`src/rtl/serial_addsub_pkg.sv`:
```
// serial_addsub_pkg: shared state encoding and mode constants for the bit-serial adder/subtractor
package serial_addsub_pkg;

   typedef enum logic [1:0] {IDLE, CALC, DONE} state_t;

   localparam logic MODE_ADD = 1'b0;
   localparam logic MODE_SUB = 1'b1;

endpackage

```
`src/rtl/serial_addsub_full_adder_cell.sv`:
```
// full_adder_cell: single-bit combinational full adder
module full_adder_cell (
   input  logic a,
   input  logic b,
   input  logic ci,
   output logic s,
   output logic co
);

   // sum and majority carry
   always_comb begin
      s  = a ^ b ^ ci;
      co = (a & b) | (a & ci) | (b & ci);
   end

endmodule

```
`src/rtl/serial_addsub.sv`:
```
// serial_addsub: bit-serial add/subtract, LSB first through one full adder, valid/ready on both sides
module serial_addsub
   import serial_addsub_pkg::*;
#(
   parameter int WIDTH = 4
) (
   input  logic             clk,
   input  logic             rst,
   input  logic             in_valid,
   output logic             in_ready,
   input  logic [WIDTH-1:0] a,
   input  logic [WIDTH-1:0] b,
   input  logic             cin,
   input  logic             mode,
   output logic             out_valid,
   input  logic             out_ready,
   output logic [WIDTH-1:0] result,
   output logic             cout,
   output logic             ovf,
   output logic             busy
);

   localparam int            CW   = $clog2(WIDTH);
   localparam logic [CW-1:0] LAST = CW'(WIDTH - 1);

   state_t           state_q;
   logic [CW-1:0]    cnt_q;
   logic [WIDTH-1:0] a_q;
   logic [WIDTH-1:0] b_q;
   logic [WIDTH-1:0] result_q;
   logic             mode_q;
   logic             carry_q;
   logic             cout_q;
   logic             ovf_q;
   logic             s_d;
   logic             co_d;

   // subtraction feeds the inverted B bit; the carry flop already holds ~Bin
   full_adder_cell u_fa (
      .a  (a_q[0]),
      .b  (b_q[0] ^ mode_q),
      .ci (carry_q),
      .s  (s_d),
      .co (co_d)
   );

   assign in_ready  = (state_q == IDLE);
   assign out_valid = (state_q == DONE);
   assign busy      = (state_q != IDLE);
   assign result    = result_q;
   assign cout      = cout_q;
   assign ovf       = ovf_q;

   // FSM: capture operands, shift one bit per edge, hold result until handshake
   always_ff @(posedge clk or posedge rst) begin
      if (rst) begin
         state_q  <= IDLE;
         cnt_q    <= '0;
         a_q      <= '0;
         b_q      <= '0;
         result_q <= '0;
         mode_q   <= MODE_ADD;
         carry_q  <= 1'b0;
         cout_q   <= 1'b0;
         ovf_q    <= 1'b0;
      end else begin
         case (state_q)
            IDLE: if (in_valid) begin
               a_q     <= a;
               b_q     <= b;
               mode_q  <= mode;
               carry_q <= (mode == MODE_ADD) ? cin : ~cin;
               cnt_q   <= '0;
               state_q <= CALC;
            end
            CALC: begin
               a_q      <= a_q >> 1;
               b_q      <= b_q >> 1;
               carry_q  <= co_d;
               result_q <= {s_d, result_q[WIDTH-1:1]};
               cnt_q    <= cnt_q + 1'b1;
               if (cnt_q == LAST) begin
                  cnt_q   <= '0;
                  cout_q  <= (mode_q == MODE_SUB) ? ~co_d : co_d;
                  ovf_q   <= carry_q ^ co_d;
                  state_q <= DONE;
               end
            end
            DONE: if (out_ready) state_q <= IDLE;
            default: state_q <= IDLE;
         endcase
      end
   end

endmodule

```
`config.mk`:
```
export PLATFORM = asap7
export DESIGN_NAME = serial_addsub
export DESIGN_NICKNAME = d
export VERILOG_FILES = /design/src/rtl/serial_addsub_pkg.sv /design/src/rtl/serial_addsub_full_adder_cell.sv /design/src/rtl/serial_addsub.sv
export SDC_FILE = /design/constraint.sdc
export NUM_CORES = 1
export LEC_CHECK = 0
export ABC_AREA = 1
export ABC_CLOCK_PERIOD_IN_PS = 140
export BUFFER_PORTS_ARGS = -buffer_cell BUFx2_ASAP7_75t_R
export CAP_MARGIN = 20
export CORE_MARGIN = 1
export CORE_UTILIZATION = 53
export CORNER = BC
export CTS_BUF_LIST = BUFx2_ASAP7_75t_R BUFx4_ASAP7_75t_R BUFx8_ASAP7_75t_R
export DETAILED_ROUTE_END_ITERATION = 10
export PLACE_DENSITY = 0.8
export SYNTH_ARGS = -nofsm -noshare
export SYNTH_HDL_FRONTEND = slang
export SYNTH_SLANG_ARGS = --single-unit
export TNS_END_PERCENT = 1
```
`constraint.sdc`:
```
# times in ps, capacitances in fF
create_clock -name clk -period 140 [get_ports clk]
set_input_delay 7 -clock clk [delete_from_list [all_inputs] [get_ports clk]]
set_output_delay 7 -clock clk [all_outputs]
set_load 2 [all_outputs]
```
---- After elaboration in Yosys (flattened, before gate mapping) ----
Index checks and enable logic that the tools add are counted.
cells by class
  add/sub/neg operators ................... 1
  equal/unequal tests ..................... 6
  multiplexer cells ....................... 15
  bitwise logic cells ..................... 11
  reductions and logical operators ........ 7
operator list
  cell                 count
  $pmux 4 s2           2
  $mux 2               5
  $mux 4               2
  $pmux 2 s3           1
  $reduce_and 2->1     3
  $eq 2x2->1 const B   2
  $ne 2x2->1 const B   2
  $pmux 2 s2           1
  $reduce_bool 2->1    2
  $xor 1x1->1          4
  $and 1x1->1          3
  $mux 1               3
  $reduce_and 3->1     1
  $add 2x1->2 const B  1
  $eq 2x1->1 const B   1
  $logic_not 2->1      1
  $ne 2x1->1 const B   1
  $not 1->1            2
  $or 1x1->1           2
  $pmux 1 s2           1
word-level totals
  register bits after elaboration ......... 20
  bits of input ports ..................... 14
  output and inout bits ................... 9
  word-level logic and storage cells ...... 49

---- Longest topological paths before layout ----
Gate-level depths: netlist of run 1.
  word-level depth ........................ 6
  gate-level depth with buffers ........... 7
  gate-level depth less buffers ........... 6

---- Cells and area by module ----
A second synthesis of run 1 with hierarchy kept.
unflattened totals
  cell total of the unflattened synthesis .. 129
  area total of the unflattened synthesis .. 18.152 µm²
by module, submodules not included
  module           times used  cells each  area an instance (µm²)  sequential area each (µm²)
  serial_addsub    1           126         17.802                  7.582
  full_adder_cell  1           3           0.350                   0.000

---- Worst setup path after synthesis of run 1 ----
OpenSTA, ideal clock, no wires.
  kind .................................... reg-to-reg
  start point ............................. register mode_q
  end point ............................... register carry_q
  setup time .............................. 15.0 ps
  arrival ................................. 142.8 ps
  data required time ...................... 125.0 ps
  setup slack ............................. -17.8 ps
  cell stages (with the launch flop) ...... 7
  path buffers ............................ 0
  clock period less this slack ............ 157.8 ps
  cell sequence ........................... DFFASRHQNx1 -> XNOR2x2 -> FAx1 -> INVx1 -> NAND3x1 -> NAND2x1 -> OAI21x1
on the way
  longest elaborated chain between the ends .. 5
  elaborated cells between the ends (all ways) .. 6
  classes of those cells .................. 1 x mux; 5 x bitwise
ends and longest elaborated chain
  element                 RTL line                             RTL
  start, declared         serial_addsub.sv:31                  logic mode_q;
  start signal, assigned  serial_addsub.sv:71                  mode_q <= mode;
  $xor 1x1->1 (*)         serial_addsub.sv:41                  .b (b_q[0] ^ mode_q),
  $and 1x1->1             serial_addsub_full_adder_cell.sv:13  co = (a & b) | (a & ci) | (b & ci);
  $or 1x1->1              serial_addsub_full_adder_cell.sv:13
  $or 1x1->1 (*)          serial_addsub_full_adder_cell.sv:13
  $pmux 1 s2 (*)          serial_addsub.sv:67                  case (state_q)
  end signal, assigned    serial_addsub.sv:72                  carry_q <= (mode == MODE_ADD) ? cin : ~cin;
  end signal, assigned    serial_addsub.sv:79                  carry_q <= co_d;
  end, declared           serial_addsub.sv:32                  logic carry_q;
Every way passes the cells marked *; elsewhere a longest branch is shown, timed or not.
A chain may end at the register's enable or synchronous reset.

---- Final worst setup path of run 1 ----
  start point ............................. register b_q[0]
  end point ............................... register ovf_q (netlist: ovf)
on the way
  longest elaborated chain between the ends .. 5
  elaborated cells between the ends (all ways) .. 6
  classes of those cells .................. 6 x bitwise
ends and longest elaborated chain
  element                 RTL line                             RTL
  start, declared         serial_addsub.sv:29                  logic [WIDTH-1:0] b_q;
  start signal, assigned  serial_addsub.sv:78                  b_q <= b_q >> 1;
  $xor 1x1->1 (*)         serial_addsub.sv:41
  $and 1x1->1             serial_addsub_full_adder_cell.sv:13
  $or 1x1->1              serial_addsub_full_adder_cell.sv:13
  $or 1x1->1 (*)          serial_addsub_full_adder_cell.sv:13
  $xor 1x1->1 (*)         serial_addsub.sv:85                  ovf_q <= carry_q ^ co_d;
  end signal, assigned    serial_addsub.sv:85
  end, declared           serial_addsub.sv:34                  logic ovf_q;
Marks and branches as above.

==> results.yml, run 1 <==
sta:
  setup_slack_ps: -13.6
  slew-limit-headroom_pct: 61.7
  finalCritPeriodShare_pct: 110
  timing.final.max_slew_violations: 0
  rsz0062_at_grt: "true"
  worstMarginPinSlew_ps: 123
  setup_viol_count_final: 12
  timing.final.hold_violations: 0
  final_period_minus_worst_setup_slack_ps: 154
  final.setup.tns_ps: -69.6
  worst_clock_skew_ps: 2.39
  fmax_ghz: 6.51
final_layout:
  synthToLayoutAreaGrowth_pct: 31.6
  final_layout_size_suffix_gt1_share_pct: 35.5
  finish.net_count: 216
  antenna-diode-count: 0
  finish.cell_count_without_fillers: 242
  final_core_util_pct: 72.9
synth:
  async_reset_ff_share_pct: 100
  synthFlopType: "DFFASRHQNx1_ASAP7_75t_R"
  synthDominantCellAreaShare_pct: 41.4
  yosysSeqAreaShare_pct: 41.4
  syn_area_cell_um2: 0.143
  ys.warnings.count: 1
  synth_seq_cells: 20
  synth_most_common_cell: "INVx1_ASAP7_75t_R"
  synth.top_cells.by_count: "30 x INVx1_ASAP7_75t_R, 20 x DFFASRHQNx1_ASAP7_75t_R, 15 x NAND2x1_ASAP7_75t_R, 13 x NOR2x1_ASAP7_75t_R, 11 x OAI21x1_ASAP7_75t_R"
  synth.top_cells.by_area: "DFFASRHQNx1_ASAP7_75t_R 41%, INVx1_ASAP7_75t_R 7.2%, NAND2x1_ASAP7_75t_R 7.2%, OAI21x1_ASAP7_75t_R 7.0%, NOR2x1_ASAP7_75t_R 6.2%"
  yosys.cell_types.count: 24
  netlist_instances: 128
  synth.largest_area_cell: "DFFASRHQNx1_ASAP7_75t_R"
  synthesis.area_um2: 18.3
setup_path:
  crit_path_max_fanout: 2
  timing.reg2reg.worst_path_depth: 5
  worstSetupEndpointType: "flip-flop"
  slowest_cell_on_crit_path: "DFFASRHQNx1_ASAP7_75t_R"
  crit_path_cell_trace: "XNOR2x2 > FAx1 > BUFx3 > XOR2x2 > OAI21x1"
  crit_family: "XOR/XNOR gates"
  setup.reg_to_reg.worst_slack_ps: -14
  critical_path_depth: 5
  worst_reg2reg_path_endpoint: "ovf"
  cp.buffers_inverters: 1
  type_of_the_worst_setup_path: "flip-flop to flip-flop"
  cp_slowest_stage_delay_ps: 47
  r2r_start: "b_q[0]"
  worstSetupStartpointType: "flip-flop"
  timing.critical_path.arrival_ps: 177
  worstPathRequired_ps: 163
route:
  m4_length_um: 18
  antenna_violating_nets_post_route: 0
  drt_pre_antenna_iters: 2
  m2Wirelength_um: 110
  drt_drc_violations_left: 0
  drt_first_iter_violations: 12
  top_layer: "M5"
  avgViaCountPerCell: 5.19
  via_count: 1257
  post_drt_wl_per_cell_um: 1.24
  detail_route.wirelength_um: 300
  wl_m3_um: 157
hold_path:
  min_from: "b[3]"
  timing.hold.worst_endpoint: "b_q[3]"
  hp-class: "input pin to flip-flop"
  min_delay_path_depth: 5
die:
  num_io_pins: 23
  floorplan.initialDensity_pct: 55.4
  fp.dieW_um: 7.88
  row_count: 21
  floorplan.die.height_um: 7.88
  die_area_um2: 62.1
  coreArea_um2: 33.1
grt:
  vias_in_the_first_global_route: 1288
  grt_pass1_wl_um: 517
  groute.usage.overall_pct: 6.64
  grt_remaining_overflow: 0
  grt_max_degree: 21
clocking:
  cts_buffer_depth: 2
  cts.sinks: 20
  cts_inserted_buffers: 3
  cts.htree.levels: 1
  clock_latency_ps: 34
  clock_transition_at_the_register_clock_pins_on_the_worst_setup_and_hold_paths_after_cts_ps: 25
  cts_tree: "done"
  clock-root-buffer: "BUFx2_ASAP7_75t_R"
power_and_ir_drop:
  vdd_ir_drop_max_uv: 36800
  power.static_leakage_nw: 12.0
  power_per_cell_area_mw_per_mm2: 66300
placement:
  place_ws_ps: -13.2
  detailed_placement_hpwl_um: 230
  finalWeightedCongestion: 0.462
  placed_cells: 221
  portBuffers: 22
outcome:
  violations: "setup timing"
  status: "finished, violations left"
flow_run:
  drv.max_cap_violation_count: 0
logic make-up after synthesis:
group	synth area share [%]
and+or+nand+nor	22.5
buffers and inverters	14.6
AOI/OAI and AO/OA	16.6
DFF	41.4
xor gates and xnor gates	3.50
adders and majority gates	1.11
other	0.239
where the power goes:
part | total [mW] | internal, mW | switching, mW
Clock | 0.128 | 0.0612 | 0.0666
Sequential | 0.441 | 0.363 | 0.0785
Combinational | 1.03 | 0.479 | 0.549
how the worst max path moves through the flow:
| stage | start | to | slack, ps |
|---|---|---|---|
| final | b_q[0] | ovf | -14 |
| after global routing | b_q[0] | ovf | -18 |
| after CTS | b_q[0] | ovf | -15 |
| after detailed placement | b_q[0] | ovf | -13 |
| after global placement | b_q[0] | cout | -10 |
| after floorplan | mode_q | carry_q | -18 |
repair_timing:
| action | 4_1_cts | 5_1_grt |
|---|---|---|
| hold buffers | 17 | 0 |
| hold endpoints to repair | 26 | 0 |
| pin swaps | 2 | 2 |
| setup buffers | 0 | 0 |
| endpoints found under the setup margin | 12 | 16 |
| gates resized for setup | 6 | 0 |
flip-flops by register name, indices dropped and copies added, names as in the netlist:
| signal | cells |
|---|---|
| cout | 1 |
| cnt_q | 2 |
| carry_q | 1 |
| b_q | 4 |
| ovf | 1 |
| result | 4 |
| state_q | 2 |
| a_q | 4 |
| mode_q | 1 |
cells in the final DEF, fill, tap and decap left out, types with 2 or more instances in the layout:
cell type	Yosys	final
OAI21x1_ASAP7_75t_R	11	11
BUFx3_ASAP7_75t_R	0	13
DFFASRHQNx1_ASAP7_75t_R	20	20
TIEHIx1_ASAP7_75t_R	1	20
OAI22x1_ASAP7_75t_R	3	3
BUFx6f_ASAP7_75t_R	2	4
NAND3x1_ASAP7_75t_R	7	7
BUFx2_ASAP7_75t_R	0	40
AO21x2_ASAP7_75t_R	2	2
INVx1_ASAP7_75t_R	30	29
AOI21x1_ASAP7_75t_R	7	7
NAND2x1_ASAP7_75t_R	15	15
NOR2x1_ASAP7_75t_R	13	13
XOR2x2_ASAP7_75t_R	3	3
AO21x1_ASAP7_75t_R	2	2
layout make-up:
type                    instances  area, um2
clock buffers                   4      0.394
fillers                       171       8.97
inverters                      32       1.59
multi-input cells              70       8.02
flip-flops and latches         20       7.58
well taps                      42       1.22
tie cells                      20      0.875
repair buffers                 54       4.42
metal layers:
layer	up-vias	GRT usage, %
M1	504	-
M3	51	14.8
M4	19	2.01
M7	-	0
M6	0	0
M2	683	13.1
M5	0	2.38
worst register-to-register path, stage delays in order, from the launching register on:
cell	delay, ps
DFFASRHQNx1_ASAP7_75t_R	47
XNOR2x2_ASAP7_75t_R	29
FAx1_ASAP7_75t_R	19
BUFx3_ASAP7_75t_R	19
XOR2x2_ASAP7_75t_R	20
OAI21x1_ASAP7_75t_R	9
metrics by stage:
stage	cell area, um2	hold slack (ps)	total power, mW
3_5_place_dp	22.4	19.4	1.46
3_3_place_gp	22.4	18.9	1.44
4_1_cts	24.1	2.78	1.61
6_report	24.1	3.88	1.60
2_1_floorplan	19.1	6.49	1.30
5_1_grt	24.1	2.11	1.65
Power figures use the tool's default switching activity.
==> inputs of run 2 (changes only) <==
GPL_TIMING_DRIVEN = 0   (was unset)
==> run 2 against run 1 <==
Routed wire length increased by 0.33%. Sequential power increased by 3%. Worst setup slack got worse by 6.2 ps. Via count decreased by 4.1%. Worst hold slack got worse by 3.1 ps. The flow still finishes with violations (setup timing). Clock-buffer cell count decreased by 1. Combinational power about the same. Total power decreased by 1.5%. Final cell count decreased by 4.1%. Register-to-register slack got worse by 6 ps. Sequential share of layout area increased by 0.54 points.
==> results.yml, run 2 (same netlist as run 1, synthesis figures left out) <==
clocking:
  clock_transition_at_the_register_clock_pins_on_the_worst_setup_and_hold_paths_after_cts_ps: 23
  cts.htree.levels: 1
  cts_inserted_buffers: 3
  cts_tree: "done"
  cts_buffer_depth: 2
  cts.sinks: 20
  clock-root-buffer: "BUFx2_ASAP7_75t_R"
  clock_latency_ps: 33
setup_path:
  timing.critical_path.from: "b_q[0]"
  worstSetupEndpointType: "flip-flop"
  setup.reg_to_reg.worst_slack_ps: -20
  timing.reg2reg.worst_path_depth: 5
  r2r_start: "b_q[0]"
  crit_path_max_fanout: 3
  worst_reg2reg_path_endpoint: "ovf"
  timing.critical_path.arrival_ps: 182
  worstSetupStartpointType: "flip-flop"
  crit_end: "ovf"
  worstPathRequired_ps: 162
  type_of_the_worst_setup_path: "flip-flop to flip-flop"
grt:
  grt_remaining_overflow: 0
  vias_in_the_first_global_route: 1259
  grt_max_degree: 21
  grt_pass1_wl_um: 538
  groute.usage.overall_pct: 6.99
sta:
  finalCritPeriodShare_pct: 114
  final.setup.tns_ps: -270
  rsz0062_at_grt: "true"
  timing.final.max_slew_violations: 0
  worst_clock_skew_ps: 2.71
  worstMarginPinSlew_ps: 125
  setup_slack_ps: -19.8
  setup_viol_count_final: 23
  fmax_ghz: 6.26
  slew-limit-headroom_pct: 60.9
  final_period_minus_worst_setup_slack_ps: 160
  timing.final.hold_violations: 0
route:
  drt_pre_antenna_iters: 2
  via_count: 1206
  antenna_violating_nets_post_route: 0
  post_drt_wl_per_cell_um: 1.30
  detail_route.wirelength_um: 301
  avgViaCountPerCell: 5.20
  drt_drc_violations_left: 0
  drt_first_iter_violations: 10
final_layout:
  most-common-layout-cells: "38 x BUFx2_ASAP7_75t_R, 29 x INVx1_ASAP7_75t_R, 20 x DFFASRHQNx1_ASAP7_75t_R, 20 x TIEHIx1_ASAP7_75t_R, 14 x NAND2x1_ASAP7_75t_R"
  finish.net_count: 207
  final_layout_size_suffix_gt1_share_pct: 32.6
  synthToLayoutAreaGrowth_pct: 29.4
  antenna-diode-count: 0
  final_core_util_pct: 71.6
  final_common_cell: "BUFx2_ASAP7_75t_R"
die:
  coreArea_um2: 33.1
  die_area_um2: 62.1
  row_count: 21
  floorplan.die.height_um: 7.88
  num_io_pins: 23
  fp.dieW_um: 7.88
  floorplan.initialDensity_pct: 55.4
placement:
  portBuffers: 22
  finalWeightedCongestion: 0.471
  detailed_placement_hpwl_um: 226
power_and_ir_drop:
  power_per_cell_area_mw_per_mm2: 66400
  power.static_leakage_nw: 11.9
  vdd_ir_drop_max_uv: 39400
  design_power_mw: 1.57
outcome:
  violations: "setup timing"
  status: "finished, violations left"
flow_run:
  drv.max_cap_violation_count: 0
hold_path:
  hp-class: "input pin to asynchronous set/reset pin"
## run 2: cell types whose count changed in the layout (fill, tap and decap cells not counted), sizes merged
cell	before	now
BUF	58	48
## run 2: per-stage QoR
stage	setup slack, ps	hold slack, ps	cell area [um2]	instances
after global placement	-22.5	18.9	22.0	211
after global routing	-23.4	0.753	23.7	232
after floorplan	-17.8	6.49	19.1	147
after detailed placement	-23.2	19.5	22.0	211
after CTS	-18.5	0.744	23.7	232
final	-19.8	0.740	23.7	232
## run 2: routing by layer
metal,wire (um),up-vias,part of all wire [%],GRT usage (%)
M5,16,0,5.3,2.38
M6,0,0,0,0
M7,0,-,0,0
M2,115,660,38,14.9
M3,158,42,52,15.3
M1,-,485,-,-
M4,11,19,3.7,1.53
## run 2: worst max-delay path, cell delays in order (launching register included)
cell                     delay, ps
DFFASRHQNx1_ASAP7_75t_R         48
XNOR2x2_ASAP7_75t_R             29
FAx1_ASAP7_75t_R                23
BUFx3_ASAP7_75t_R               19
XOR2x2_ASAP7_75t_R              19
OAI21x1_ASAP7_75t_R              9
## run 2: worst min path at each step
stage | from | to | slack, ps | depth (start not counted)
after floorplan | a[3] | a_q[3] | 6 | 2
after global placement | b[3] | b_q[3] | 19 | 3
after detailed placement | b[3] | b_q[3] | 19 | 3
after CTS | rst | cnt_q[1] | 0.7 | 2
after global routing | rst | result[0] | 0.8 | 2
final | rst | result[0] | 0.7 | 2
## run 2: power by group
part,switching (mW),internal [mW]
Combinational,0.541,0.489
Sequential,0.0900,0.363
Clock,0.0610,0.0294
Total,0.692,0.881
## run 2: timing repair
| action | 4_1_cts | 5_1_grt |
|---|---|---|
| resized for setup | 7 | 0 |
| gates cloned | 0 | 0 |
| setup endpoints to repair | 23 | 23 |
| hold endpoints to repair | 11 | 0 |
| hold buffers | 15 | 0 |
| setup buffers | 3 | 0 |
| pin swaps | 4 | 1 |
## run 2: area by class of cell
cell class	count	area [um2]
fill	172	9.37
multi-input combinational	70	8.08
sequential	20	7.58
timing repair buffer	40	2.99
inverter	32	1.59
tap	42	1.22
buffer	5	1.14
tie	20	0.875
clock buffer	3	0.219
==> inputs of run 3 (changes only) <==
HOLD_SLACK_MARGIN = 10.0   (was unset)
==> run 3 against run 2 <==
The run still ends with setup timing unresolved. Clock power grew 3.8%. Largest cell class unchanged. Maximum frequency about the same. Critical path type unchanged. Highest routed layer unchanged. Sequential power hardly changed. Worst hold slack gained 8.6 ps. Via count is 5.2% higher.
==> results.yml, run 3 (same netlist as run 1, synthesis figures left out) <==
route:
  avgViaCountPerCell: 5.20
  detail_route.wirelength_um: 318
  post_drt_wl_per_cell_um: 1.30
  drt_first_iter_violations: 11
  via_count: 1269
  drt_pre_antenna_iters: 4
  drt_drc_violations_left: 0
  antenna_violating_nets_post_route: 0
setup_path:
  worstSetupStartpointType: "flip-flop"
  cp_slowest_stage_delay_ps: 48
  timing.critical_path.arrival_ps: 183
  crit_path_cell_trace: "XNOR2x2 > FAx1 > BUFx3 > XOR2x2 > OAI21x1"
  type_of_the_worst_setup_path: "flip-flop to flip-flop"
  worstSetupEndpointType: "flip-flop"
  worstPathRequired_ps: 163
  slowest_cell_on_crit_path: "DFFASRHQNx1_ASAP7_75t_R"
  crit_path_max_fanout: 3
sta:
  finalCritPeriodShare_pct: 114
  final_period_minus_worst_setup_slack_ps: 160
  fin_worst_hold_slack_ps: 9.32
  timing.final.hold_violations: 0
  slew-limit-headroom_pct: 60.5
  worstMarginPinSlew_ps: 126
  fmax_ghz: 6.26
  setup_viol_count_final: 23
  final.setup.tns_ps: -286
  timing.final.max_slew_violations: 0
  worst_clock_skew_ps: 2.96
  setup_slack_ps: -19.7
  rsz0062_at_grt: "true"
power_and_ir_drop:
  vdd_ir_drop_max_uv: 39900
  power.combinational.fraction_pct: 65.5
  sequentialPowerShare_pct: 28.6
  power_per_cell_area_mw_per_mm2: 64500
  power.static_leakage_nw: 12.4
  power_switching_uw: 699
  power.clock.fraction_pct: 5.9
  design_power_mw: 1.59
  internal_power_uw: 887
  power.switching_fraction_pct: 44.1
clocking:
  cts_inserted_buffers: 3
  clock_latency_ps: 34
  clock_transition_at_the_register_clock_pins_on_the_worst_setup_and_hold_paths_after_cts_ps: 24
  clock-root-buffer: "BUFx2_ASAP7_75t_R"
  cts_tree: "done"
  cts_buffer_depth: 2
  cts.htree.levels: 1
  cts.sinks: 20
placement:
  dpl-instance-area_um2: 22.0
  place_ws_ps: -23.2
  detailed_placement_hpwl_um: 226
  placed_cells: 211
  finalWeightedCongestion: 0.471
  portBuffers: 22
die:
  num_io_pins: 23
  floorplan.die.height_um: 7.88
  die_area_um2: 62.1
  row_count: 21
  floorplan.initialDensity_pct: 55.4
  fp.dieW_um: 7.88
  coreArea_um2: 33.1
outcome:
  violations: "setup timing"
  status: "finished, violations left"
final_layout:
  final_layout_size_suffix_gt1_share_pct: 36.6
  most-common-layout-cells: "50 x BUFx2_ASAP7_75t_R, 29 x INVx1_ASAP7_75t_R, 20 x DFFASRHQNx1_ASAP7_75t_R, 20 x TIEHIx1_ASAP7_75t_R, 14 x NAND2x1_ASAP7_75t_R"
  synthToLayoutAreaGrowth_pct: 34.2
  final_common_cell: "BUFx2_ASAP7_75t_R"
  layout.filler_cells: 171
  final-seq-area_um2: 7.58
  final_core_util_pct: 74.3
  finish.net_count: 219
  antenna-diode-count: 0
  area_of_the_multi_input_gates_um2: 8.08
  finish.cell_count_without_fillers: 244
  finalInstanceArea_um2: 24.6
grt:
  vias_in_the_first_global_route: 1300
  groute.usage.overall_pct: 7.30
  grt_remaining_overflow: 0
  grt_max_degree: 21
  grt_pass1_wl_um: 562
hold_path:
  hp-class: "input pin to flip-flop"
flow_run:
  drv.max_cap_violation_count: 0
[run 3: changes by cell type in the layout (fill, tap and decap cells not counted), sizes merged]
cell  delta
BUF     +12
[run 3: layer usage]
metal / global-route usage, % / up-vias / routed length (um)
M1: - / 509 / -
M2: 15.3 / 694 / 119
M3: 16.0 / 46 / 168
M4: 1.81 / 20 / 13
M5: 2.45 / 0 / 17
M6: 0 / 0 / 0
M7: 0 / - / 0
[run 3: repair_timing]
item	4_1_cts	5_1_grt
endpoints found under the hold margin	32	0
resized for setup	7	0
pin swaps	4	1
hold buffers	27	0
setup buffers	3	0
setup endpoints to repair	23	23
[run 3: final timing paths]
kind / from / end / slack (ps) / cells past startpoint
setup / recovery: b_q[0] / ovf / -20 / 5
hold / removal: a[0] / a_q[0] / 9 / 6
setup reg to reg: b_q[0] / ovf / -20 / 5
hold reg to reg: a_q[3] / a_q[3] / 42 / 1
max in group asynchronous: rst / a_q[0] / 107 / 3
min in group asynchronous: rst / result[0] / 11 / 3
[run 3: final cells by class]
| type | instances | area share [%] |
|---|---|---|
| clock buffers | 3 | 0.890 |
| flip-flops and latches | 20 | 30.9 |
| inverters | 32 | 6.47 |
| tie cells | 20 | 3.56 |
| repair buffers | 52 | 15.7 |
| plain buffers | 5 | 4.63 |
| well taps | 42 | 4.99 |
| multi-input cells | 70 | 32.9 |
[run 3: power groups by stage]
stage	Clock [mW]	Sequential (mW)	Combinational (mW)
2_1_floorplan	0	0.454	0.848
4_1_cts	0.0939	0.453	1.04
6_report	0.0938	0.453	1.04
5_1_grt	0.0998	0.459	1.09
3_5_place_dp	0	0.463	0.965
3_3_place_gp	0	0.460	0.951
[run 3: worst max-delay path, delay by kind of cell, from the launching register on]
| family | cells | cell delay [ps] |
|---|---|---|
| flip-flops | 1 | 48 |
| AO/OA/AOI/OAI | 1 | 9 |
| buffers and inverters | 1 | 19 |
| XOR/XNOR | 2 | 48 |
| adder cells (fa/ha/maj) | 1 | 24 |
